This design was run with a modified .lib file in place of the original IHP SG13G2 PDK's. Gate delays, capacitances and power were changed (see the excerpt below), so these are not the results of the original IHP SG13G2. The PDK's .lef, .gds and wire RC files are unchanged.

**src/rtl/cnn_pkg.sv**
```systemverilog
// rtl/cnn_pkg.sv - shared constants and FSM state type for the CNN argmax voter
package cnn_pkg;

  localparam int DW_DEFAULT = 24;
  localparam int NUM_CLASS  = 6;

  localparam logic [2:0] INVALID_CLASS = 3'd7;
  localparam logic [2:0] LAST_IDX      = 3'(NUM_CLASS - 1);

  typedef enum logic [1:0] {
    ST_IDLE   = 2'd0,
    ST_SCAN   = 2'd1,
    ST_DECIDE = 2'd2
  } state_t;

endpackage

```
**src/rtl/cnn_argmax_vote.sv**
```systemverilog
// rtl/cnn_argmax_vote.sv - sequential argmax over six CNN scores with margin-gated stability voting
module cnn_argmax_vote
  import cnn_pkg::*;
#(
  parameter int DW         = DW_DEFAULT,
  parameter int STABLE_CNT = 3
) (
  input  logic                 CLK,
  input  logic                 RSTn,
  input  logic                 CNN_VALID,
  input  logic signed [DW-1:0] CNN_OUT1,
  input  logic signed [DW-1:0] CNN_OUT2,
  input  logic signed [DW-1:0] CNN_OUT3,
  input  logic signed [DW-1:0] CNN_OUT4,
  input  logic signed [DW-1:0] CNN_OUT5,
  input  logic signed [DW-1:0] CNN_OUT6,
  input  logic        [DW:0]   MARGIN_TH,
  input  logic                 CLEAR,
  output logic                 BUSY,
  output logic                 RESULT_VALID,
  output logic        [2:0]    RESULT_CLASS,
  output logic        [DW:0]   RESULT_MARGIN,
  output logic                 CONFIDENT,
  output logic                 STABLE,
  output logic                 OVERRUN
);

  localparam int                     CW       = $clog2(STABLE_CNT + 1);
  localparam logic [CW-1:0]          CNT_MAX  = CW'(STABLE_CNT);
  localparam logic signed [DW-1:0]   MOST_NEG = {1'b1, {(DW-1){1'b0}}};

  state_t                r_state;
  state_t                w_state_nxt;
  logic signed [DW-1:0]  r_score [NUM_CLASS];
  logic        [2:0]     r_idx;
  logic signed [DW-1:0]  r_best;
  logic signed [DW-1:0]  r_second;
  logic        [2:0]     r_best_idx;
  logic        [CW-1:0]  r_cnt;
  logic        [2:0]     r_last_class;
  logic                  r_result_valid;
  logic        [2:0]     r_result_class;
  logic        [DW:0]    r_result_margin;
  logic                  r_confident;
  logic                  r_stable;
  logic                  r_overrun;

  logic signed [DW-1:0]  w_x;
  logic        [DW:0]    w_margin;
  logic                  w_confident;
  logic        [CW-1:0]  w_cnt_nxt;
  logic        [2:0]     w_last_nxt;

  assign w_x = r_score[r_idx];
  // best >= second always holds, so the sign-extended difference is non-negative
  assign w_margin    = {r_best[DW-1], r_best} - {r_second[DW-1], r_second};
  assign w_confident = (w_margin >= MARGIN_TH);

  always_ff @(posedge CLK or negedge RSTn) begin
    if (!RSTn) r_state <= ST_IDLE;
    else       r_state <= w_state_nxt;
  end

  always_comb begin
    w_state_nxt = r_state;
    case (r_state)
      ST_IDLE:   if (CNN_VALID) w_state_nxt = ST_SCAN;
      ST_SCAN:   if (r_idx == LAST_IDX) w_state_nxt = ST_DECIDE;
      ST_DECIDE: w_state_nxt = ST_IDLE;
      default:   w_state_nxt = ST_IDLE;
    endcase
  end

  always_comb begin
    w_cnt_nxt  = r_cnt;
    w_last_nxt = r_last_class;
    if (!w_confident) begin
      w_cnt_nxt = '0;
    end else if (r_best_idx == r_last_class) begin
      w_cnt_nxt = (r_cnt >= CNT_MAX) ? CNT_MAX : r_cnt + 1'b1;
    end else begin
      w_cnt_nxt  = CW'(1);
      w_last_nxt = r_best_idx;
    end
  end

  always_ff @(posedge CLK or negedge RSTn) begin
    if (!RSTn) begin
      for (int i = 0; i < NUM_CLASS; i++) r_score[i] <= '0;
      r_idx      <= '0;
      r_best     <= '0;
      r_second   <= '0;
      r_best_idx <= '0;
    end else begin
      case (r_state)
        ST_IDLE: begin
          if (CNN_VALID) begin
            r_score[0] <= CNN_OUT1;
            r_score[1] <= CNN_OUT2;
            r_score[2] <= CNN_OUT3;
            r_score[3] <= CNN_OUT4;
            r_score[4] <= CNN_OUT5;
            r_score[5] <= CNN_OUT6;
            r_best     <= CNN_OUT1;
            r_best_idx <= '0;
            r_second   <= MOST_NEG;
            r_idx      <= 3'd1;
          end
        end
        ST_SCAN: begin
          // strict compares keep the lower index on ties
          if (w_x > r_best) begin
            r_second   <= r_best;
            r_best     <= w_x;
            r_best_idx <= r_idx;
          end else if (w_x > r_second) begin
            r_second <= w_x;
          end
          r_idx <= r_idx + 3'd1;
        end
        default: ;
      endcase
    end
  end

  always_ff @(posedge CLK or negedge RSTn) begin
    if (!RSTn) begin
      r_result_valid  <= 1'b0;
      r_result_class  <= '0;
      r_result_margin <= '0;
      r_confident     <= 1'b0;
      r_stable        <= 1'b0;
      r_cnt           <= '0;
      r_last_class    <= INVALID_CLASS;
    end else begin
      r_result_valid <= 1'b0;
      if (r_state == ST_DECIDE) begin
        r_result_valid  <= 1'b1;
        r_result_class  <= r_best_idx;
        r_result_margin <= w_margin;
        r_confident     <= w_confident;
        if (CLEAR) begin
          r_cnt        <= '0;
          r_last_class <= INVALID_CLASS;
          r_stable     <= 1'b0;
        end else begin
          r_cnt        <= w_cnt_nxt;
          r_last_class <= w_last_nxt;
          r_stable     <= (w_cnt_nxt >= CNT_MAX);
        end
      end else if (CLEAR) begin
        r_cnt        <= '0;
        r_last_class <= INVALID_CLASS;
      end
    end
  end

  always_ff @(posedge CLK or negedge RSTn) begin
    if (!RSTn)                                  r_overrun <= 1'b0;
    else if (CLEAR)                             r_overrun <= 1'b0;
    else if (CNN_VALID && (r_state != ST_IDLE)) r_overrun <= 1'b1;
  end

  assign BUSY          = (r_state != ST_IDLE);
  assign RESULT_VALID  = r_result_valid;
  assign RESULT_CLASS  = r_result_class;
  assign RESULT_MARGIN = r_result_margin;
  assign CONFIDENT     = r_confident;
  assign STABLE        = r_stable;
  assign OVERRUN       = r_overrun;

endmodule

```
**config.mk**
```make
export PLATFORM = ihp-sg13g2
export DESIGN_NAME = cnn_argmax_vote
export DESIGN_NICKNAME = d
export VERILOG_FILES = /design/src/rtl/cnn_pkg.sv /design/src/rtl/cnn_argmax_vote.sv
export SDC_FILE = /design/constraint.sdc
export NUM_CORES = 1
export LEC_CHECK = 0
export BUFFER_PORTS_ARGS = -buffer_cell sg13g2_buf_2
export CAP_MARGIN = 40
export CORE_MARGIN = 22
export CORE_UTILIZATION = 30
export CTS_BUF_LIST = sg13g2_buf_8 sg13g2_buf_16
export DETAILED_ROUTE_END_ITERATION = 7
export GPL_TIMING_DRIVEN = 0
export LIB_FILES = /design/modified/sg13g2_stdcell_typ_1p20V_25C.lib
export PLACE_DENSITY = 0.52
export SLEW_MARGIN = 10
export SYNTH_ARGS = -nofsm -noshare
export SYNTH_HDL_FRONTEND = slang
export SYNTH_SLANG_ARGS = --single-unit
```
**constraint.sdc**
```tcl
create_clock -name CLK -period 4.45 [get_ports CLK]
set_clock_uncertainty 0.2 [all_clocks]
set_input_delay 0.89 -clock CLK [delete_from_list [all_inputs] [get_ports CLK]]
set_output_delay 0.89 -clock CLK [all_outputs]
set_load 0.02 [all_outputs]
```
**ihp-sg13g2_excerpts/config.mk**
```make
# From ihp-sg13g2/config.mk (excerpt)
# A value set with ?= is a default, which the design's own settings replace.
export DONT_USE_CELLS += \
sg13g2_lgcp_1 \
sg13g2_sighold \
sg13g2_slgcp_1 \
sg13g2_dfrbp_2
export MIN_ROUTING_LAYER    ?= Metal2
export MAX_ROUTING_LAYER    ?= Metal5
```
**ihp-sg13g2_excerpts/tech.lef**
```lef
# From ihp-sg13g2/lef/sg13g2_tech.lef (excerpt)
LAYER Metal1
  TYPE ROUTING ;
  DIRECTION HORIZONTAL ;
  PITCH 0.42 ;
  WIDTH 0.16 ;
END Metal1
LAYER Metal2
  TYPE ROUTING ;
  DIRECTION VERTICAL ;
  PITCH 0.48 ;
  WIDTH 0.20 ;
END Metal2
LAYER Metal3
  TYPE ROUTING ;
  DIRECTION HORIZONTAL ;
  PITCH 0.42 ;
  WIDTH 0.20 ;
END Metal3
LAYER Metal4
  TYPE ROUTING ;
  DIRECTION VERTICAL ;
  PITCH 0.48 ;
  WIDTH 0.20 ;
END Metal4
LAYER Metal5
  TYPE ROUTING ;
  DIRECTION HORIZONTAL ;
  PITCH 0.42 ;
  WIDTH 0.20 ;
END Metal5
# From ihp-sg13g2/lef/sg13g2_stdcell.lef (excerpt)
SITE CoreSite
  CLASS CORE ;
  SIZE 0.48 BY 3.78 ;
END CoreSite
```
**ihp-sg13g2_excerpts/setRC.tcl**
```tcl
# From ihp-sg13g2/setRC.tcl (excerpt)
# kohm/um and pF/um, for estimates until the routed wires are extracted.
set_layer_rc -layer Metal2 -resistance 2.53519E-03 -capacitance 1.69121E-04
set_layer_rc -layer Metal3 -resistance 1.54329E-03 -capacitance 1.82832E-04
set_layer_rc -layer Metal4 -resistance 6.31424E-04 -capacitance 1.66454E-04
set_layer_rc -layer Metal5 -resistance 6.84051E-04 -capacitance 8.57431E-05
set_wire_rc -signal -resistance 2.07259E-03 -capacitance 1.73072E-04
set_wire_rc -clock -resistance 2.48603E-03 -capacitance 1.44812E-04
```
**ihp-sg13g2_excerpts/modified/cells.lib**
```liberty
/* modified .lib (not the original values) */
/* Excerpt of the modified library that the flow read. Cells: for some kinds of gate, the type with
   the most total area after synthesis of the first run. Some cells of the worst setup path after
   layout of the first run are included. Delay tables are given for some arcs of that path, cut to
   the rows and columns near its slews and loads. Of an arc's conditions, only those that set its
   delay on the path are kept. Further tables are examples, with their first few index points only.
   Other cells, attributes and tables are omitted. */
/* /design/modified/sg13g2_stdcell_typ_1p20V_25C.lib (modified) */
library (sg13g2_stdcell_typ_1p20V_25C) {
  delay_model : table_lookup;
  capacitive_load_unit (1,pf);
  leakage_power_unit : "1pW";
  time_unit : "1ns";
  voltage_unit : "1V";
  nom_voltage : 1.2;
  power_lut_template (POWER_7x7ds1) {
    variable_1 : input_transition_time;
    variable_2 : total_output_net_capacitance;
  }
  lu_table_template (TIMING_DELAY_7x7ds1) {
    variable_1 : input_net_transition;
    variable_2 : total_output_net_capacitance;
  }
  power_lut_template (passive_POWER_7x1ds1) {
    variable_1 : input_transition_time;
  }
  cell (sg13g2_a21oi_1) {
    area : 9.072;
    cell_leakage_power : 73.2653;
    pin (Y) {
      direction : "output";
      function : "!((A1*A2)+B1)";
    }
    pin (A1) {
      direction : "input";
      capacitance : 0.0037674;
    }
    pin (A2) {
      direction : "input";
      capacitance : 0.00381186;
    }
    pin (B1) {
      direction : "input";
      capacitance : 0.00359786;
    }
  }
  cell (sg13g2_a221oi_1) {
    area : 14.5152;
    pin (Y) {
      direction : "output";
      function : "!((A1*A2)+(B1*B2)+C1)";
      timing () {
        related_pin : "B1";
        timing_sense : negative_unate;
        timing_type : combinational;
        when : "(A1 * !A2 * B2 * !C1)";
        cell_fall (TIMING_DELAY_7x7ds1) {
          index_1 ("0.0966, 0.174");
          index_2 ("0.001, 0.0234");
          values ( \
            "0.0671946, 0.159094", \
            "0.0846596, 0.191591" \
          );
        }
      }
    }
    pin (A1) {
      direction : "input";
      capacitance : 0.00370819;
    }
    pin (A2) {
      direction : "input";
      capacitance : 0.00375309;
    }
    pin (B1) {
      direction : "input";
      capacitance : 0.00365566;
    }
    pin (B2) {
      direction : "input";
      capacitance : 0.00377574;
    }
    pin (C1) {
      direction : "input";
      capacitance : 0.00356988;
    }
  }
  cell (sg13g2_and2_1) {
    area : 9.072;
    cell_leakage_power : 156.875;
    pin (X) {
      direction : "output";
      function : "(A*B)";
      timing () {
        related_pin : "A";
        timing_sense : positive_unate;
        timing_type : combinational;
        cell_rise (TIMING_DELAY_7x7ds1) {
          index_1 ("0.0186, 0.0966, 0.174");
          index_2 ("0.001, 0.0234");
          values ( \
            "0.0543639, 0.110767", \
            "0.0807595, 0.137961", \
            "0.098081, 0.15596" \
          );
        }
      }
    }
    pin (A) {
      direction : "input";
      capacitance : 0.00279682;
    }
    pin (B) {
      direction : "input";
      capacitance : 0.00278973;
    }
  }
  cell (sg13g2_buf_4) {
    area : 14.5152;
    pin (X) {
      direction : "output";
      function : "A";
      timing () {
        related_pin : "A";
        timing_sense : positive_unate;
        timing_type : combinational;
        cell_rise (TIMING_DELAY_7x7ds1) {
          index_1 ("0.0186, 0.0966");
          index_2 ("0.001, 0.0936");
          values ( \
            "0.077949, 0.161119", \
            "0.123818, 0.208289" \
          );
        }
      }
    }
    pin (A) {
      direction : "input";
      capacitance : 0.00407237;
    }
  }
  cell (sg13g2_buf_8) {
    area : 23.5872;
    cell_leakage_power : 367.126;
    pin (X) {
      direction : "output";
      function : "A";
    }
    pin (A) {
      direction : "input";
      capacitance : 0.00942236;
    }
  }
  cell (sg13g2_dfrbpq_1) {
    area : 48.9888;
    cell_leakage_power : 459.464;
    pin (Q) {
      direction : "output";
      function : "IQ";
      timing () {
        related_pin : "CLK";
        timing_sense : non_unate;
        timing_type : rising_edge;
        cell_rise (TIMING_DELAY_7x7ds1) {
          index_1 ("0.0186, 0.0966");
          index_2 ("0.001, 0.0234, 0.039");
          values ( \
            "0.118797, 0.168383, 0.201303", \
            "0.147351, 0.197374, 0.230382" \
          );
        }
      }
    }
    pin (CLK) {
      direction : "input";
      capacitance : 0.00290816;
      internal_power () {
        rise_power (passive_POWER_7x1ds1) {
          index_1 ("0.0186, 0.0966");
          values ( \
            "0.0212099, 0.0204682" \
          );
        }
      }
    }
    pin (D) {
      direction : "input";
      capacitance : 0.0014906;
    }
    pin (RESET_B) {
      direction : "input";
      capacitance : 0.00534099;
    }
    ff (IQ,IQN) {
      clear : "RESET_B'";
      clocked_on : "CLK";
      next_state : "D";
    }
  }
  cell (sg13g2_inv_1) {
    area : 5.4432;
    cell_leakage_power : 34.6518;
    pin (Y) {
      direction : "output";
      function : "!(A)";
      timing () {
        related_pin : "A";
        timing_sense : negative_unate;
        timing_type : combinational;
        cell_rise (TIMING_DELAY_7x7ds1) {
          index_1 ("0.0186, 0.0966, 0.174");
          index_2 ("0.001, 0.0234, 0.039");
          values ( \
            "0.0168631, 0.0696155, 0.105072", \
            "0.0326634, 0.104451, 0.14132", \
            "0.0405566, 0.132045, 0.173214" \
          );
        }
      }
    }
    pin (A) {
      direction : "input";
      capacitance : 0.00352696;
    }
  }
  cell (sg13g2_mux2_1) {
    area : 18.144;
    cell_leakage_power : 133.023;
    pin (X) {
      direction : "output";
      function : "(!S*A0)+(S*A1)";
      internal_power () {
        related_pin : "S";
        rise_power (POWER_7x7ds1) {
          index_1 ("0.0186, 0.0966");
          index_2 ("0.001, 0.0234");
          values ( \
            "0.0112552, 0.0117271", \
            "0.0111419, 0.0115899" \
          );
        }
      }
    }
    pin (A0) {
      direction : "input";
      capacitance : 0.00422644;
    }
    pin (A1) {
      direction : "input";
      capacitance : 0.00438461;
    }
    pin (S) {
      direction : "input";
      capacitance : 0.00767647;
    }
  }
  cell (sg13g2_mux4_1) {
    area : 38.1024;
    pin (X) {
      direction : "output";
      function : "(A0*(!S0*!S1))+(A1*(S0*!S1))+(A2*(!S0*S1))+(A3*(S0*S1))";
      timing () {
        related_pin : "S1";
        timing_sense : negative_unate;
        timing_type : combinational;
        when : "(A1 * !A3 * S0)";
        cell_fall (TIMING_DELAY_7x7ds1) {
          index_1 ("0.174, 0.3294");
          index_2 ("0.001, 0.0234");
          values ( \
            "0.13095, 0.193471", \
            "0.154764, 0.217337" \
          );
        }
      }
    }
    pin (A0) {
      direction : "input";
      capacitance : 0.00422925;
    }
    pin (A1) {
      direction : "input";
      capacitance : 0.0041948;
    }
    pin (A2) {
      direction : "input";
      capacitance : 0.0042272;
    }
    pin (A3) {
      direction : "input";
      capacitance : 0.00432107;
    }
    pin (S0) {
      direction : "input";
      capacitance : 0.0125381;
    }
    pin (S1) {
      direction : "input";
      capacitance : 0.00762744;
    }
  }
  cell (sg13g2_nand2_1) {
    area : 7.2576;
    cell_leakage_power : 77.9958;
    pin (Y) {
      direction : "output";
      function : "!(A*B)";
    }
    pin (A) {
      direction : "input";
      capacitance : 0.00444433;
    }
    pin (B) {
      direction : "input";
      capacitance : 0.0045863;
    }
  }
  cell (sg13g2_nand4_1) {
    area : 10.8864;
    pin (Y) {
      direction : "output";
      function : "!(A*B*C*D)";
      timing () {
        related_pin : "D";
        timing_sense : negative_unate;
        timing_type : combinational;
        cell_fall (TIMING_DELAY_7x7ds1) {
          index_1 ("0.0186, 0.0966, 0.174, 0.3294");
          index_2 ("0.001, 0.0234");
          values ( \
            "0.0580694, 0.182623", \
            "0.0761558, 0.202989", \
            "0.08855, 0.219405", \
            "0.106743, 0.24781" \
          );
        }
      }
    }
    pin (A) {
      direction : "input";
      capacitance : 0.00442139;
    }
    pin (B) {
      direction : "input";
      capacitance : 0.00463592;
    }
    pin (C) {
      direction : "input";
      capacitance : 0.00466477;
    }
    pin (D) {
      direction : "input";
      capacitance : 0.00461898;
    }
  }
  cell (sg13g2_nor2_1) {
    area : 7.2576;
    cell_leakage_power : 46.4372;
    pin (Y) {
      direction : "output";
      function : "!(A+B)";
    }
    pin (A) {
      direction : "input";
      capacitance : 0.00325353;
    }
    pin (B) {
      direction : "input";
      capacitance : 0.00312339;
    }
  }
  cell (sg13g2_nor3_1) {
    area : 9.072;
    pin (Y) {
      direction : "output";
      function : "!(A+B+C)";
      timing () {
        related_pin : "B";
        timing_sense : negative_unate;
        timing_type : combinational;
        cell_rise (TIMING_DELAY_7x7ds1) {
          index_1 ("0.0186, 0.0966");
          index_2 ("0.001, 0.0234");
          values ( \
            "0.0456504, 0.172906", \
            "0.0617491, 0.191292" \
          );
        }
      }
    }
    pin (A) {
      direction : "input";
      capacitance : 0.00322175;
    }
    pin (B) {
      direction : "input";
      capacitance : 0.00323382;
    }
    pin (C) {
      direction : "input";
      capacitance : 0.00310167;
    }
  }
  cell (sg13g2_o21ai_1) {
    area : 9.072;
    cell_leakage_power : 111.443;
    pin (Y) {
      direction : "output";
      function : "!((A1+A2)*B1)";
      timing () {
        related_pin : "B1";
        timing_sense : negative_unate;
        timing_type : combinational;
        when : "(!A1 * A2)";
        cell_rise (TIMING_DELAY_7x7ds1) {
          index_1 ("0.0186, 0.0966");
          index_2 ("0.001, 0.0234");
          values ( \
            "0.025425, 0.100747", \
            "0.0484922, 0.142838" \
          );
        }
      }
      internal_power () {
        related_pin : "B1";
        rise_power (POWER_7x7ds1) {
          index_1 ("0.0186, 0.0966, 0.174");
          index_2 ("0.001, 0.0234, 0.039");
          values ( \
            "0.00260647, 0.00339688, 0.00338515", \
            "0.00237043, 0.00303362, 0.0030936", \
            "0.00259863, 0.00281099, 0.00302085" \
          );
        }
      }
    }
    pin (A1) {
      direction : "input";
      capacitance : 0.0043493;
    }
    pin (A2) {
      direction : "input";
      capacitance : 0.00430937;
    }
    pin (B1) {
      direction : "input";
      capacitance : 0.00414042;
    }
  }
  cell (sg13g2_or2_1) {
    area : 9.072;
    cell_leakage_power : 83.8734;
    pin (X) {
      direction : "output";
      function : "(A+B)";
      timing () {
        related_pin : "A";
        timing_sense : positive_unate;
        timing_type : combinational;
        cell_rise (TIMING_DELAY_7x7ds1) {
          index_1 ("0.0186, 0.0966");
          index_2 ("0.001, 0.0234");
          values ( \
            "0.062567, 0.135799", \
            "0.103819, 0.177631" \
          );
        }
      }
    }
    pin (A) {
      direction : "input";
      capacitance : 0.00298719;
    }
    pin (B) {
      direction : "input";
      capacitance : 0.00277952;
    }
  }
  cell (sg13g2_xnor2_1) {
    area : 14.5152;
    cell_leakage_power : 105.174;
    pin (Y) {
      direction : "output";
      function : "!(A^B)";
      timing () {
        related_pin : "A";
        timing_sense : non_unate;
        timing_type : combinational;
        cell_rise (TIMING_DELAY_7x7ds1) {
          index_1 ("0.0186, 0.0966, 0.174");
          index_2 ("0.001, 0.0234");
          values ( \
            "0.041341, 0.141675", \
            "0.0622727, 0.166123", \
            "0.0752759, 0.187239" \
          );
        }
      }
    }
    pin (A) {
      direction : "input";
      capacitance : 0.00860134;
    }
    pin (B) {
      direction : "input";
      capacitance : 0.00778511;
    }
  }
}
```
(results with the modified .lib)
After elaboration in Yosys (flattened, before gate mapping). Cells that the tools add are included.

Input port bits: 173. Bits in registers: 237.

Magnitude comparators: 6. Reductions and logical operators: 13. Multiplexer cells: 33. Equality and inequality tests: 9. Add/subtract/negate cells: 3. Bitwise logic cells: 1.

Operators with widths (count): 2-to-1 mux 24 bit (7); one-hot mux 24 bit (2 select lines) (2); binary-select mux 24 bit (select 3 bit) (1); > comparator 24 bit (2); greater-or-equal comparator 25 bit (1); subtractor 24 x 24 -> 25 bit (1); 2-to-1 mux 3 bit (8); 2-to-1 mux 2 bit (8); one-hot mux 3 bit (2 select lines) (2); nonzero test 2 bit (5); AND reduction 3 bit (3); inequality test 2 bit, second input constant (4); AND reduction 2 bit (3); greater-or-equal comparator 2 bit, second input constant (2); greater-or-equal comparator 4 bit, second input constant (1); 2-to-1 mux 1 bit (4); inverter 3 -> 4 bit (1); one-hot mux 2 bit (2 select lines) (1); adder 3 x 1 -> 3 bit, second input constant (1); equality test 3 bit (1); equality test 3 bit, second input constant (1); inequality test 3 bit, second input constant (1); adder 2 x 1 -> 2 bit, second input constant (1); equality test 2 x 1 -> 1 bit, second input constant (1); 3 further kinds (3).

Depth between registers and ports, before layout. Gate-level depths: netlist of the first run.

Depth after elaboration: 8. Mapped depth: 21. Gate-level depth less buffers: 13.

Least setup slack after synthesis of the first run. No wires, ideal clock.

Path type: reg2reg. Start: reg r_best[0]. End: reg r_last_class[0]. Stages on the path, launching flop included: 21. Arrival time: 2085 ps. Clock period less this slack: 2374 ps. Library setup time: 88 ps. Slack: 2076 ps. Data required time: 4162 ps. Cells stage by stage: dfrbpq_1 -> buf_8 -> nand2b_2 -> buf_8 -> a21o_2 -> buf_8 -> a22oi_1 -> buf_4 -> or2_1 -> buf_4 -> a21o_1 -> buf_4 -> xnor2_1 -> nor2_1 -> or4_1 -> a221oi_1 -> o21ai_1 -> a21o_1 -> a21o_1 -> buf_4 -> mux2_1.

Longest elaborated chain between the ends: 4.

RTL lines: from (decl) (line cnn_argmax_vote.sv:36) `logic signed [DW-1:0] r_best;`; from (signal assigned) (line cnn_argmax_vote.sv:114) `r_best <= w_x;`; subtractor 24 x 24 -> 25 bit (line cnn_argmax_vote.sv:56) `assign w_margin = {r_best[DW-1], r_best} - {r_second[DW-1], r_second};`; greater-or-equal comparator 25 bit (line cnn_argmax_vote.sv:57) `assign w_confident = (w_margin >= MARGIN_TH);`; nonzero test 2 bit (no line); AND reduction 3 bit (no line); to (signal assigned) (line cnn_argmax_vote.sv:148) `r_last_class <= w_last_nxt;`; to (decl) (line cnn_argmax_vote.sv:40) `logic [2:0] r_last_class;`.

No other way between the ends. A chain may end at the register's enable or synchronous reset.

Worst setup path in the final report of the first run.
Start: reg r_idx[1]. End: reg r_best[11].

Longest elaborated chain between the ends: 7. Elaborated cells on any way between the ends: 9.

RTL lines: from (decl) (line cnn_argmax_vote.sv:35) `logic [2:0] r_idx;`; from (signal assigned) (line cnn_argmax_vote.sv:119) `r_idx <= r_idx + 3'd1;`; inverter 3 -> 4 bit (implied by the code) * (line cnn_argmax_vote.sv:54) `assign w_x = r_score[r_idx];`; binary-select mux 24 bit (select 3 bit) * (line cnn_argmax_vote.sv:54); 2-to-1 mux 24 bit (implied by the code) * (2 in series) (line cnn_argmax_vote.sv:54); > comparator 24 bit (line cnn_argmax_vote.sv:112) `if (w_x > r_best) begin`; inequality test 2 bit (no line); AND reduction 3 bit (no line).

Mark *: on every way between the ends. The rest lies on a longest branch, timed or not. The select of a mux whose other input is x is not followed.

The excerpt's cells in the synthesized netlist of the first run.
Instances and area: dfrbpq_1 (count 237, total area 11610.3 um^2); mux2_1 (count 217, total area 3937.2 um^2); mux4_1 (count 24, total area 914.5 um^2); o21ai_1 (count 100, total area 907.2 um^2); nand2_1 (count 122, total area 885.4 um^2); nor2_1 (count 120, total area 870.9 um^2); a21oi_1 (count 76, total area 689.5 um^2); xnor2_1 (count 43, total area 624.2 um^2); buf_8 (count 25, total area 589.7 um^2); a221oi_1 (count 28, total area 406.4 um^2); buf_4 (count 27, total area 391.9 um^2); or2_1 (count 30, total area 272.2 um^2); nor3_1 (count 29, total area 263.1 um^2); inv_1 (count 37, total area 201.4 um^2); nand4_1 (count 18, total area 196.0 um^2); and2_1 (count 19, total area 172.4 um^2); types not in the excerpt (20) (count 352, total area 3465.9 um^2); total (count 1504, total area 26398.1 um^2).

Worst setup path after layout of the first run, arc by arc. With extracted wires. A load is pins plus wire; the timer also models wire resistance, so a delay can differ from the table's value at that load.

Path type: reg2reg. Clock arrival at the launching flip-flop: 0.2927 ns.

Arc by arc: dfrbpq_1 (pins CLK -> Q, edges rise -> rise, input wire delay 0.0000 ns, input transition 0.0263 ns, fanout 1, load capacitance 0.0069 pF, arc delay 0.1347 ns); buf_4 (pins A -> X, edges rise -> rise, input wire delay 0.0001 ns, input transition 0.0292 ns, fanout 3, load capacitance 0.0245 pF, arc delay 0.1052 ns); buf_4 (pins A -> X, edges rise -> rise, input wire delay 0.0003 ns, input transition 0.0443 ns, fanout 3, load capacitance 0.0296 pF, arc delay 0.1188 ns); buf_2 (pins A -> X, edges rise -> rise, input wire delay 0.0002 ns, input transition 0.0500 ns, fanout 8, load capacitance 0.0923 pF, arc delay 0.2238 ns); buf_8 (pins A -> X, edges rise -> rise, input wire delay 0.0040 ns, input transition 0.2122 ns, fanout 3, load capacitance 0.0360 pF, arc delay 0.1554 ns); buf_2 (pins A -> X, edges rise -> rise, input wire delay 0.0004 ns, input transition 0.0427 ns, fanout 8, load capacitance 0.0979 pF, arc delay 0.2280 ns); buf_8 (pins A -> X, edges rise -> rise, input wire delay 0.0013 ns, input transition 0.2242 ns, fanout 3, load capacitance 0.0328 pF, arc delay 0.1571 ns); buf_2 (pins A -> X, edges rise -> rise, input wire delay 0.0001 ns, input transition 0.0419 ns, fanout 8, load capacitance 0.0876 pF, arc delay 0.2129 ns); mux4_1 (pins S1 -> X, edges rise -> fall, input wire delay 0.0028 ns, input transition 0.2022 ns, fanout 1, load capacitance 0.0060 pF, arc delay 0.1493 ns); a22oi_1 (pins A2 -> Y, edges fall -> rise, input wire delay 0.0001 ns, input transition 0.0374 ns, fanout 1, load capacitance 0.0139 pF, arc delay 0.1257 ns); buf_2 (pins A -> X, edges rise -> rise, input wire delay 0.0004 ns, input transition 0.1334 ns, fanout 2, load capacitance 0.0188 pF, arc delay 0.1460 ns); buf_1 (pins A -> X, edges rise -> rise, input wire delay 0.0005 ns, input transition 0.0568 ns, fanout 8, load capacitance 0.0477 pF, arc delay 0.2194 ns); (+2 left out); nand4_1 (pins D -> Y, edges rise -> fall, input wire delay 0.0001 ns, input transition 0.0996 ns, fanout 1, load capacitance 0.0060 pF, arc delay 0.1051 ns); nor3_1 (pins B -> Y, edges fall -> rise, input wire delay 0.0001 ns, input transition 0.0763 ns, fanout 1, load capacitance 0.0127 pF, arc delay 0.1249 ns); a221oi_1 (pins B1 -> Y, edges rise -> fall, input wire delay 0.0003 ns, input transition 0.1248 ns, fanout 2, load capacitance 0.0105 pF, arc delay 0.1148 ns); buf_4 (pins A -> X, edges fall -> fall, input wire delay 0.0001 ns, input transition 0.1042 ns, fanout 3, load capacitance 0.0160 pF, arc delay 0.1241 ns); buf_1 (pins A -> X, edges fall -> fall, input wire delay 0.0001 ns, input transition 0.0324 ns, fanout 8, load capacitance 0.0628 pF, arc delay 0.2207 ns); a21oi_2 (pins A2 -> Y, edges fall -> rise, input wire delay 0.0015 ns, input transition 0.2178 ns, fanout 1, load capacitance 0.0115 pF, arc delay 0.1192 ns); buf_8 (pins A -> X, edges rise -> rise, input wire delay 0.0001 ns, input transition 0.0838 ns, fanout 2, load capacitance 0.0206 pF, arc delay 0.1046 ns); buf_2 (pins A -> X, edges rise -> rise, input wire delay 0.0001 ns, input transition 0.0290 ns, fanout 8, load capacitance 0.1003 pF, arc delay 0.2259 ns); buf_8 (pins A -> X, edges rise -> rise, input wire delay 0.0005 ns, input transition 0.2302 ns, fanout 3, load capacitance 0.0259 pF, arc delay 0.1556 ns); buf_1 (pins A -> X, edges rise -> rise, input wire delay 0.0000 ns, input transition 0.0392 ns, fanout 8, load capacitance 0.0665 pF, arc delay 0.2677 ns); nand2_1 (pins B -> Y, edges rise -> fall, input wire delay 0.0003 ns, input transition 0.3018 ns, fanout 1, load capacitance 0.0049 pF, arc delay 0.0804 ns); o21ai_1 (pins B1 -> Y, edges fall -> rise, input wire delay 0.0000 ns, input transition 0.0505 ns, fanout 1, load capacitance 0.0115 pF, arc delay 0.0737 ns).

Arrival time: 4.2175 ns. Data required time: 4.4290 ns. Slack: 0.2115 ns.

(results with the modified .lib)
==> reports/summary.json, run 1 <==
{
  "crit_arrival": {"value": 4.22, "unit": "ns"},
  "grt_pass1_wl": {"value": 102000, "unit": "µm"},
  "largest_net_degree_at_the_start_of_global_routing": {"value": 9},
  "drcViolationCount": {"value": 0},
  "via_per_inst": {"value": 6.45},
  "synth-warning-count": {"value": 1},
  "areaGrowthSynthToFinish": {"value": 17.4, "unit": "%"},
  "count_of_final_setup_violators": {"value": 0},
  "drt.antenna.violating_nets": {"value": 0},
  "drv_slew": {"value": 0},
  "post-cts-setup-buffers": {"value": 0},
  "globalRouteOverflowTotal": {"value": 0},
  "area_fraction_in_compound_gates_after_synthesis": {"value": 10.0, "unit": "%"},
  "post-route-period-util": {"value": 95.2, "unit": "%"},
  "worst-slew-pin-transition": {"value": 0.580, "unit": "ns"},
  "largest_family_of_logic_cells_by_synthesized_area": {"value": "multiplexers"},
  "first_global_vias": {"value": 13100},
  "cts.hold.buffers_added": {"value": 0},
  "synth.ff_latch_count": {"value": 237},
  "design.portCount": {"value": 206},
  "synthCells": {"value": 1504},
  "max_freq": {"value": 236, "unit": "MHz"},
  "cp_max_fo": {"value": 8},
  "finish.net_count": {"value": 2039},
  "synth_cell_types": {"value": 36},
  "syn-mean-instance-area": {"value": 17.6, "unit": "µm²"},
  "synth-seq-area-share": {"value": 44.0, "unit": "%"},
  "drt-initial-drc-count": {"value": 553},
  "final.min_clock_period": {"value": 4.24, "unit": "ns"},
  "cts_tree": {"value": "built"},
  "cts-root-buf": {"value": "buf_16"},
  "maxCapViolCount": {"value": 0},
  "pre_cts_slack": {"value": -0.419, "unit": "ns"},
  "placementRows": {"value": 78},
  "synthXorXnorAreaFrac": {"value": 3.30, "unit": "%"},
  "critPathCaptureType": {"value": "register"},
  "clk-insertion-delay-late": {"value": 0.30, "unit": "ns"},
  "startpoint_type": {"value": "register"},
  "numCtsBuffers": {"value": 39},
  "die_w": {"value": 341, "unit": "µm"},
  "htree_num_levels": {"value": 3},
  "clkTransAtPathRegs": {"value": 0.03, "unit": "ns"},
  "post-route-worst-setup-slack": {"value": 0.211, "unit": "ns"},
  "post_detailed_placement_half_perimeter_wirelength": {"value": 59300, "unit": "µm"},
  "initial_antenna_violation_count": {"value": 0},
  "global_placer_s_final_weighted_congestion": {"value": 0.549},
  "insertedDiodeCount": {"value": 0},
  "status": {"value": "finished, final reports clean"},
  "final_layout_size_suffix_gt1_share": {"value": 18.7, "unit": "%"},
  "post_synth_mux_area_share": {"value": 18.4, "unit": "%"},
  "hold_path_class": {"value": "register to register"},
  "crit_required": {"value": 4.43, "unit": "ns"},
  "tritoncts_num_sinks": {"value": 237},
  "chipHeight": {"value": 341, "unit": "µm"},
  "post-place-cells": {"value": 1825},
  "syn-cell-area": {"value": 26400, "unit": "µm²"},
  "port_buffers": {"value": 202},
  "initial_core_util": {"value": 30.2, "unit": "%"},
  "instances_no_fill": {"value": 1867},
  "category_of_the_critical_setup_timing_path": {"value": "register to register"},
  "final_hold_violating_endpoints": {"value": 0},
  "floorplan.die_area": {"value": 116000, "unit": "µm²"},
  "fanout_violations": {"value": 0},
  "route.vias.total": {"value": 12000},
  "cts_buffer_depth": {"value": 3},
  "gr-usage-all-layers": {"value": 7.83, "unit": "%"},
  "fin_tns_setup": {"value": 0, "unit": "ns"},
  "slew-limit-headroom": {"value": 76.9, "unit": "%"},
  "grt_setup_unrepaired": {"value": "no"},
  "tapCellCount": {"value": 0},
  "core-area": {"value": 87300, "unit": "µm²"},
  "synth-simple-area-share": {"value": 16.5, "unit": "%"},
  "detailed_router_iteration_count_before_antenna_repair": {"value": 4},
  "postCtsResizedCells": {"value": 4},
  "synth_fp_nets": {"value": 1677},
  "wirelength": {"value": 70800, "unit": "µm"},
  "drt-wirelength-per-cell": {"value": 37.9, "unit": "µm"}
}
==> per-stage QoR <==
step,hold WS (ns),util (%),instance area [µm²]
floorplan,0.0173,-,26400
global placement,0.00983,32.3,28200
detailed placement,0.0119,33.3,29100
CTS,0.0183,35.5,31000
global route,0.0299,35.5,31000
finish,0.0152,35.5,31000
==> logic make-up (layout without fill, tap and decap cells) <==
logic type,after synthesis,in the layout
xor gates and xnor gates,60,60
and+or+nand+nor,507,507
DFF,237,237
muxes,241,241
AOI/OAI and AO/OA,260,260
buffers and inverters,199,562
==> flip-flops by register name, indices dropped and copies added, names as in the netlist <==
signal,flops
RESULT_CLASS,3
STABLE,1
r_last_class,3
RESULT_VALID,1
r_second,24
r_cnt,2
r_best_idx,3
r_score,144
r_state,2
RESULT_MARGIN,25
CONFIDENT,1
OVERRUN,1
r_best,24
r_idx,3
==> cells in the final DEF (no fill, tap or decap), drive strengths merged, types with 6 or more instances in the layout <==
cell and n:
buf 524, dfrbpq 237, mux2 217, nand2 122, nor2 120, o21ai 100, a21oi 78, nand2b 52
xnor2 43, inv 38, a22oi 37, nand3 37, nor2b 33, or2 30, nor3 29, a221oi 28
mux4 24, and2 19, nand4 18, xor2 17, a21o 17, nor4 16, and3 13, nand3b 7
or3 6
==> synth_stat cells <==
| cell | count | area [µm²] |
|---|---|---|
| xnor2_1 | 43 | 624 |
| a21o_1 | 16 | 203 |
| nor2b_1 | 33 | 299 |
| inv_2 | 1 | 7.26 |
| a21o_2 | 1 | 14.5 |
| nor2_1 | 120 | 871 |
| nor3_1 | 29 | 263 |
| and2_1 | 19 | 172 |
| nor4_1 | 15 | 163 |
| buf_1 | 69 | 501 |
| buf_8 | 25 | 590 |
| nand2b_2 | 1 | 14.5 |
| xor2_1 | 17 | 247 |
| buf_4 | 27 | 392 |
| mux2_1 | 217 | 3940 |
| and3_1 | 12 | 152 |
| and3_2 | 1 | 12.7 |
| nand4_1 | 18 | 196 |
| nand2b_1 | 51 | 463 |
| a22oi_1 | 37 | 401 |
| o21ai_1 | 100 | 907 |
| or3_1 | 6 | 76.2 |
| nand3_1 | 37 | 336 |
| buf_2 | 40 | 363 |
| nand3b_1 | 7 | 88.9 |
| a21oi_2 | 2 | 29.0 |
| nor4_2 | 1 | 21.8 |
| dfrbpq_1 | 237 | 11600 |
| a221oi_1 | 28 | 406 |
| or4_1 | 4 | 58.1 |
| inv_1 | 37 | 201 |
| or2_1 | 30 | 272 |
| a21oi_1 | 76 | 689 |
| and4_1 | 1 | 14.5 |
| mux4_1 | 24 | 914 |
| nand2_1 | 122 | 885 |
==> final cells by class <==
cell class / instances / area [µm²]
sequential: 237 / 11600
inverter: 38 / 209
fill: 5555 / 56300
multi-input combinational: 1068 / 12700
timing repair buffer: 321 / 2710
buffer: 161 / 1850
clock buffer: 42 / 1880
==> critical path: stages, from the launching register on <==
cell and delay, ns:
dfrbpq_1 0.13, buf_4 0.11, buf_4 0.12, buf_2 0.22, buf_8 0.16, buf_2 0.23, buf_8 0.16, buf_2 0.21
mux4_1 0.15, a22oi_1 0.13, buf_2 0.15, buf_1 0.22, xnor2_1 0.10, nor4_1 0.12, nand4_1 0.11, nor3_1 0.12
a221oi_1 0.11, buf_4 0.12, buf_1 0.22, a21oi_2 0.12, buf_8 0.10, buf_2 0.23, buf_8 0.16, buf_1 0.27
nand2_1 0.08, o21ai_1 0.07
==> worst paths after layout <==
kind / startpoint / endpoint / slack [ns] / depth (start not counted)
worst max-delay path: r_idx[1] / r_best[11] / 0.21 / 25
worst min-delay path: OVERRUN / OVERRUN / 0.02 / 2
worst max register to register: r_idx[1] / r_best[11] / 0.21 / 25
worst min register to register: OVERRUN / OVERRUN / 0.02 / 2
max in group asynchronous: RSTn / r_score[0] / 2.28 / 5
min in group asynchronous: RSTn / RESULT_MARGIN[23] / 0.80 / 2
==> layer usage <==
layer / track usage [%] / routed length (µm) / vias up
Metal1: - / - / 6173
Metal2: 17.1 / 34100 / 5670
Metal3: 14.3 / 35400 / 200
Metal4: 0.0804 / 1180 / 6
Metal5: 0 / 34 / -
Power of run 1 is left out: the tool's default activity adds up to more than one toggle a clock period on the data nets, which glitch-free logic cannot reach.
==> run 2, diff against run 1 <==
--- a/config.mk
+++ b/config.mk
@@ -7,13 +7,15 @@
 export LEC_CHECK = 0
 export BUFFER_PORTS_ARGS = -buffer_cell sg13g2_buf_2
 export CAP_MARGIN = 40
+export CELL_PAD_IN_SITES_DETAIL_PLACEMENT = 1
+export CELL_PAD_IN_SITES_GLOBAL_PLACEMENT = 1
 export CORE_MARGIN = 22
 export CORE_UTILIZATION = 30
 export CTS_BUF_LIST = sg13g2_buf_8 sg13g2_buf_16
 export DETAILED_ROUTE_END_ITERATION = 7
 export GPL_TIMING_DRIVEN = 0
 export LIB_FILES = /design/modified/sg13g2_stdcell_typ_1p20V_25C.lib
-export PLACE_DENSITY = 0.52
+export PLACE_DENSITY = 0.61
 export SLEW_MARGIN = 10
 export SYNTH_ARGS = -nofsm -noshare
 export SYNTH_HDL_FRONTEND = slang
(results with the modified .lib)
==> reports/summary.json, run 2 (synthesis gave the netlist of run 1 again) <==
{
  "status": {"value": "finished, final reports clean"},
  "chipHeight": {"value": 341, "unit": "µm", "change": "unchanged"},
  "worst-slew-pin-transition": {"value": 0.647, "unit": "ns", "change": "+0.0669 ns"},
  "gr-usage-all-layers": {"value": 8.20, "unit": "%", "change": "+0.37 points"},
  "final_layout_size_suffix_gt1_share": {"value": 18.7, "unit": "%", "change": "-0.040 points"},
  "most_common_library_cell_in_the_layout_ignoring_fill_and_taps": {"value": "buf_2"},
  "core-area": {"value": 87300, "unit": "µm²", "change": "unchanged"},
  "initial_antenna_violation_count": {"value": 0, "change": "unchanged"},
  "final_hold_violating_endpoints": {"value": 0, "change": "unchanged"},
  "cts_tree": {"value": "built"},
  "slew-limit-headroom": {"value": 74.2, "unit": "%", "change": "-2.7 points"},
  "drv_slew": {"value": 0, "change": "unchanged"},
  "grt_pass1_wl": {"value": 107000, "unit": "µm", "change": "+5.3%"},
  "port_buffers": {"value": 202, "change": "unchanged"},
  "die_w": {"value": 341, "unit": "µm", "change": "unchanged"},
  "grt_setup_unrepaired": {"value": "no"},
  "detailed_router_iteration_count_before_antenna_repair": {"value": 6, "change": "+2"},
  "via_per_inst": {"value": 6.45, "change": "about the same"},
  "drt-wirelength-per-cell": {"value": 39.6, "unit": "µm", "change": "+4.5%"},
  "post-route-period-util": {"value": 94.1, "unit": "%", "change": "-1.1 points"},
  "clkTransAtPathRegs": {"value": 0.03, "unit": "ns", "change": "about the same"},
  "final.min_clock_period": {"value": 4.19, "unit": "ns", "change": "-0.0494 ns"},
  "htree_num_levels": {"value": 3, "change": "unchanged"},
  "first_global_vias": {"value": 13500, "change": "+2.8%"},
  "drt-initial-drc-count": {"value": 565, "change": "+2.2%"},
  "post-cts-setup-buffers": {"value": 0, "change": "unchanged"},
  "drt.antenna.violating_nets": {"value": 0, "change": "unchanged"},
  "layout.cells.most_common_list": {"value": "buf_2, dfrbpq_1, mux2_1"},
  "max_freq": {"value": 239, "unit": "MHz", "change": "+1.2%"},
  "globalRouteOverflowTotal": {"value": 0, "change": "unchanged"},
  "postCtsResizedCells": {"value": 6, "change": "+2"},
  "global_placer_s_final_weighted_congestion": {"value": 0.551, "change": "+0.40%"},
  "instances_no_fill": {"value": 1871, "change": "+0.21%"},
  "hold_path_class": {"value": "register to register"},
  "maxCapViolCount": {"value": 0, "change": "unchanged"},
  "critPathCaptureType": {"value": "register"},
  "count_of_final_setup_violators": {"value": 0, "change": "unchanged"},
  "placementRows": {"value": 78, "change": "unchanged"},
  "cts_buffer_depth": {"value": 3, "change": "unchanged"},
  "tritoncts_num_sinks": {"value": 237, "change": "unchanged"},
  "tapCellCount": {"value": 0, "change": "unchanged"},
  "floorplan.die_area": {"value": 116000, "unit": "µm²", "change": "unchanged"},
  "largest_net_degree_at_the_start_of_global_routing": {"value": 9, "change": "unchanged"},
  "design.portCount": {"value": 206, "change": "unchanged"},
  "insertedDiodeCount": {"value": 0, "change": "unchanged"},
  "startpoint_type": {"value": "register"},
  "cts.hold.buffers_added": {"value": 0, "change": "unchanged"},
  "crit_arrival": {"value": 4.16, "unit": "ns", "change": "-0.06 ns"},
  "post-place-cells": {"value": 1829, "change": "+0.22%"},
  "clk-insertion-delay-late": {"value": 0.30, "unit": "ns", "change": "about the same"},
  "fanout_violations": {"value": 0, "change": "unchanged"},
  "wirelength": {"value": 74100, "unit": "µm", "change": "+4.7%"},
  "regMostFlops": {"value": "r_score"},
  "numCtsBuffers": {"value": 39, "change": "unchanged"},
  "cp_max_fo": {"value": 8, "change": "unchanged"},
  "initial_core_util": {"value": 30.2, "unit": "%", "change": "unchanged"},
  "crit_required": {"value": 4.42, "unit": "ns", "change": "about the same"},
  "largest_register_ffs": {"value": 144, "change": "unchanged"},
  "drcViolationCount": {"value": 0, "change": "unchanged"},
  "post_detailed_placement_half_perimeter_wirelength": {"value": 62100, "unit": "µm", "change": "+4.7%"},
  "cts-root-buf": {"value": "buf_16"},
  "worst-r2r-setup-slack": {"value": 0.26, "unit": "ns", "change": "+0.05 ns"},
  "finish.net_count": {"value": 2043, "change": "+0.20%"},
  "category_of_the_critical_setup_timing_path": {"value": "register to register"},
  "areaGrowthSynthToFinish": {"value": 17.5, "unit": "%", "change": "about the same"},
  "route.vias.total": {"value": 12100, "change": "+0.12%"}
}
==> run 2: cell type report <==
class	count	area, µm²
buffer	161	1850
clock buffer	42	1880
fill	6080	56300
inverter	38	209
multi-input combinational	1068	12700
sequential	237	11600
timing repair buffer	325	2740
==> run 2: worst max-delay path: stages (launching register included) <==
cell	delay, ns
dfrbpq_1	0.15
buf_8	0.13
buf_4	0.15
buf_2	0.30
buf_8	0.19
buf_1	0.36
mux4_1	0.27
a22oi_1	0.09
buf_2	0.12
buf_1	0.22
xnor2_1	0.10
nor4_1	0.12
nand4_1	0.10
nor3_1	0.11
a221oi_1	0.12
buf_4	0.12
buf_1	0.23
a21oi_2	0.12
buf_8	0.10
buf_2	0.21
buf_8	0.15
buf_1	0.25
nand2_1	0.08
o21ai_1	0.08
==> run 2: final timing paths <==
check                      startpoint                end  depth (start not counted)
min                           OVERRUN            OVERRUN                          2
min in group asynchronous        RSTn  RESULT_MARGIN[23]                          2
max                          r_idx[0]         r_best[11]                         23
max in group asynchronous        RSTn        r_score[26]                          6
max reg2reg                  r_idx[0]         r_best[11]                         23
min reg2reg                   OVERRUN            OVERRUN                          2
==> run 2: per-stage QoR <==
stage / TNS, ns / util (%) / worst slack, ns / hold slack [ns] / area [µm²]
2_1_floorplan: 0 / - / 2.08 / 0.0173 / 26400
3_3_place_gp: -6.50 / 32.3 / -0.142 / 0.0104 / 28200
3_5_place_dp: -7.86 / 33.4 / -0.378 / 0.0134 / 29100
4_1_cts: 0 / 35.5 / 0.146 / 0.0191 / 31000
5_1_grt: 0 / 35.5 / 0.00651 / 0.0309 / 31000
6_report: 0 / 35.5 / 0.261 / 0.0189 / 31000
==> run 2: per-layer routing <==
| metal | wire [µm] | vias to the layer above | track usage (%) | share of wire, % |
|---|---|---|---|---|
| Metal3 | 35800 | 131 | 14.4 | 48 |
| Metal2 | 37300 | 5734 | 18.8 | 50 |
| Metal1 | - | 6194 | - | - |
| Metal4 | 936 | 5 | 0.00731 | 1.3 |
| Metal5 | 21 | - | 0 | 0.028 |
Power of run 2 is left out for the same reason.
==> run 3, diff against run 2 <==
==> constraint.sdc (replaced) <==
create_clock -name CLK -period 3.86 [get_ports CLK]
set_clock_uncertainty 0.2 [all_clocks]
set_input_delay 0.772 -clock CLK [delete_from_list [all_inputs] [get_ports CLK]]
set_output_delay 0.772 -clock CLK [all_outputs]
set_load 0.02 [all_outputs]
(results with the modified .lib)
==> reports/summary.json, run 3 (synthesis gave the netlist of run 1 again) <==
{
  "cts_tree": {"value": "built"},
  "initial_core_util": {"value": 30.2, "unit": "%", "change": "unchanged"},
  "fanout_violations": {"value": 0, "change": "unchanged"},
  "clkTransAtPathRegs": {"value": 0.03, "unit": "ns", "change": "about the same"},
  "cp_max_fo": {"value": 8, "change": "unchanged"},
  "htree_num_levels": {"value": 3, "change": "unchanged"},
  "route.metal3.wl": {"value": 35800, "unit": "µm", "change": "about the same"},
  "port_buffers": {"value": 202, "change": "unchanged"},
  "globalRouteOverflowTotal": {"value": 0, "change": "unchanged"},
  "hold_path_class": {"value": "register to register"},
  "final_layout_size_suffix_gt1_share": {"value": 19.3, "unit": "%", "change": "+0.59 points"},
  "post-route-period-util": {"value": 95.2, "unit": "%", "change": "+1.1 points"},
  "detailed_router_iteration_count_before_antenna_repair": {"value": 6, "change": "unchanged"},
  "floorplan.die_area": {"value": 116000, "unit": "µm²", "change": "unchanged"},
  "insertedDiodeCount": {"value": 0, "change": "unchanged"},
  "category_of_the_critical_setup_timing_path": {"value": "register to register"},
  "finish.instance_area": {"value": 31100, "unit": "µm²", "change": "+0.17%"},
  "grt_pass1_wl": {"value": 107000, "unit": "µm", "change": "about the same"},
  "placementRows": {"value": 78, "change": "unchanged"},
  "tapCellCount": {"value": 0, "change": "unchanged"},
  "placed_area": {"value": 29100, "unit": "µm²", "change": "unchanged"},
  "cts-root-buf": {"value": "buf_16"},
  "footprint_of_the_flip_flops_and_latches": {"value": 11600, "unit": "µm²", "change": "unchanged"},
  "clk-insertion-delay-late": {"value": 0.30, "unit": "ns", "change": "about the same"},
  "post-cts-setup-buffers": {"value": 0, "change": "unchanged"},
  "drt-initial-drc-count": {"value": 549, "change": "-2.8%"},
  "crit_required": {"value": 3.83, "unit": "ns", "change": "-0.59 ns"},
  "route.vias.total": {"value": 12100, "change": "+0.51%"},
  "critPathCaptureType": {"value": "register"},
  "drt.antenna.violating_nets": {"value": 0, "change": "unchanged"},
  "first_global_vias": {"value": 13500, "change": "+0.022%"},
  "max_freq": {"value": 272, "unit": "MHz", "change": "+14%"},
  "initial_antenna_violation_count": {"value": 0, "change": "unchanged"},
  "post_detailed_placement_half_perimeter_wirelength": {"value": 62100, "unit": "µm", "change": "unchanged"},
  "final.fill_count": {"value": 6083, "change": "+0.049%"},
  "drcViolationCount": {"value": 0, "change": "unchanged"},
  "design.portCount": {"value": 206, "change": "unchanged"},
  "final.min_clock_period": {"value": 3.68, "unit": "ns", "change": "-0.514 ns"},
  "postCtsResizedCells": {"value": 18, "change": "+12"},
  "final_hold_violating_endpoints": {"value": 0, "change": "unchanged"},
  "largest_net_degree_at_the_start_of_global_routing": {"value": 9, "change": "unchanged"},
  "core-area": {"value": 87300, "unit": "µm²", "change": "unchanged"},
  "largest_register_ffs": {"value": 144, "change": "unchanged"},
  "layout.cells.most_common_list": {"value": "buf_2, dfrbpq_1, mux2_1"},
  "numCtsBuffers": {"value": 39, "change": "unchanged"},
  "global_placer_s_final_weighted_congestion": {"value": 0.551, "change": "unchanged"},
  "cts_buffer_depth": {"value": 3, "change": "unchanged"},
  "tritoncts_num_sinks": {"value": 237, "change": "unchanged"},
  "regMostFlops": {"value": "r_score"},
  "multi_input_comb_area": {"value": 12700, "unit": "µm²", "change": "unchanged"},
  "cts.hold.buffers_added": {"value": 0, "change": "unchanged"},
  "most_common_library_cell_in_the_layout_ignoring_fill_and_taps": {"value": "buf_2"},
  "metal2_wirelength": {"value": 37500, "unit": "µm", "change": "+0.36%"},
  "via_per_inst": {"value": 6.48, "change": "+0.51%"},
  "maxCapViolCount": {"value": 0, "change": "unchanged"},
  "finish.net_count": {"value": 2043, "change": "unchanged"},
  "wl_metal4": {"value": 867, "unit": "µm", "change": "-7.4%"},
  "die_w": {"value": 341, "unit": "µm", "change": "unchanged"},
  "grt_setup_unrepaired": {"value": "no"},
  "crit_arrival": {"value": 3.65, "unit": "ns", "change": "-0.51 ns"},
  "drv_slew": {"value": 0, "change": "unchanged"},
  "slew-limit-headroom": {"value": 80.4, "unit": "%", "change": "+6.2 points"},
  "status": {"value": "finished, final reports clean"},
  "drt-wirelength-per-cell": {"value": 39.6, "unit": "µm", "change": "about the same"},
  "chipHeight": {"value": 341, "unit": "µm", "change": "unchanged"},
  "gr-usage-all-layers": {"value": 8.21, "unit": "%", "change": "about the same"},
  "startpoint_type": {"value": "register"},
  "areaGrowthSynthToFinish": {"value": 17.7, "unit": "%"},
  "wirelength": {"value": 74200, "unit": "µm", "change": "about the same"},
  "count_of_final_setup_violators": {"value": 0, "change": "unchanged"},
  "worst-slew-pin-transition": {"value": 0.491, "unit": "ns", "change": "-0.156 ns"}
}
==> run 3: worst paths after layout <==
kind	startpoint	to	slack [ns]	cells after the start
max in group asynchronous	RSTn	r_score[28]	1.78	6
min	OVERRUN	OVERRUN	0.02	2
min in group asynchronous	RSTn	RESULT_MARGIN[23]	0.68	2
max	r_idx[0]	r_best[11]	0.18	23
max reg2reg	r_idx[0]	r_best[11]	0.18	23
min reg2reg	OVERRUN	OVERRUN	0.02	2
==> run 3: layout make-up <==
class	instances	share of cell area, %
Multi-Input combinational cell	1068	41.0
Sequential cell	237	37.4
Clock buffer	42	6.06
Buffer	161	5.94
Inverter	38	0.671
Timing Repair Buffer	325	8.98
==> run 3: metal layers <==
layer	up-vias	share of wire (%)	GRT usage, %
Metal3	146	48	14.4
Metal2	5780	51	18.8
Metal5	-	0.049	0
Metal4	6	1.2	0.00731
Metal1	6193	-	-
==> run 3: metrics by stage <==
stage | std cells | setup slack, ns | TNS (ns) | hold WS [ns] | utilization, %
4_1_cts | 1871 | 0.0283 | 0 | 0.0191 | 35.6
3_3_place_gp | 1706 | -0.614 | -111.45 | 0.0104 | 32.3
2_1_floorplan | 1504 | 1.49 | 0 | 0.0173 | -
3_5_place_dp | 1829 | -0.968 | -34.61 | 0.0134 | 33.4
6_report | 1871 | 0.184 | 0 | 0.0189 | 35.6
5_1_grt | 1871 | 0.0127 | 0 | 0.0309 | 35.6
==> run 3: critical path, stage by stage, from the launching register on <==
cell	delay, ns
dfrbpq_1	0.15
buf_8	0.13
buf_8	0.12
buf_4	0.21
buf_8	0.15
buf_4	0.20
mux2_1	0.15
a22oi_1	0.09
buf_2	0.14
buf_1	0.18
a21o_1	0.13
o21ai_1	0.05
nand4_1	0.12
nand4_1	0.07
nand4_1	0.09
a221oi_1	0.21
buf_4	0.17
buf_2	0.19
a21oi_2	0.09
buf_8	0.11
buf_4	0.14
buf_8	0.11
buf_2	0.15
o21ai_1	0.18
Power of run 3 is left out for the same reason.
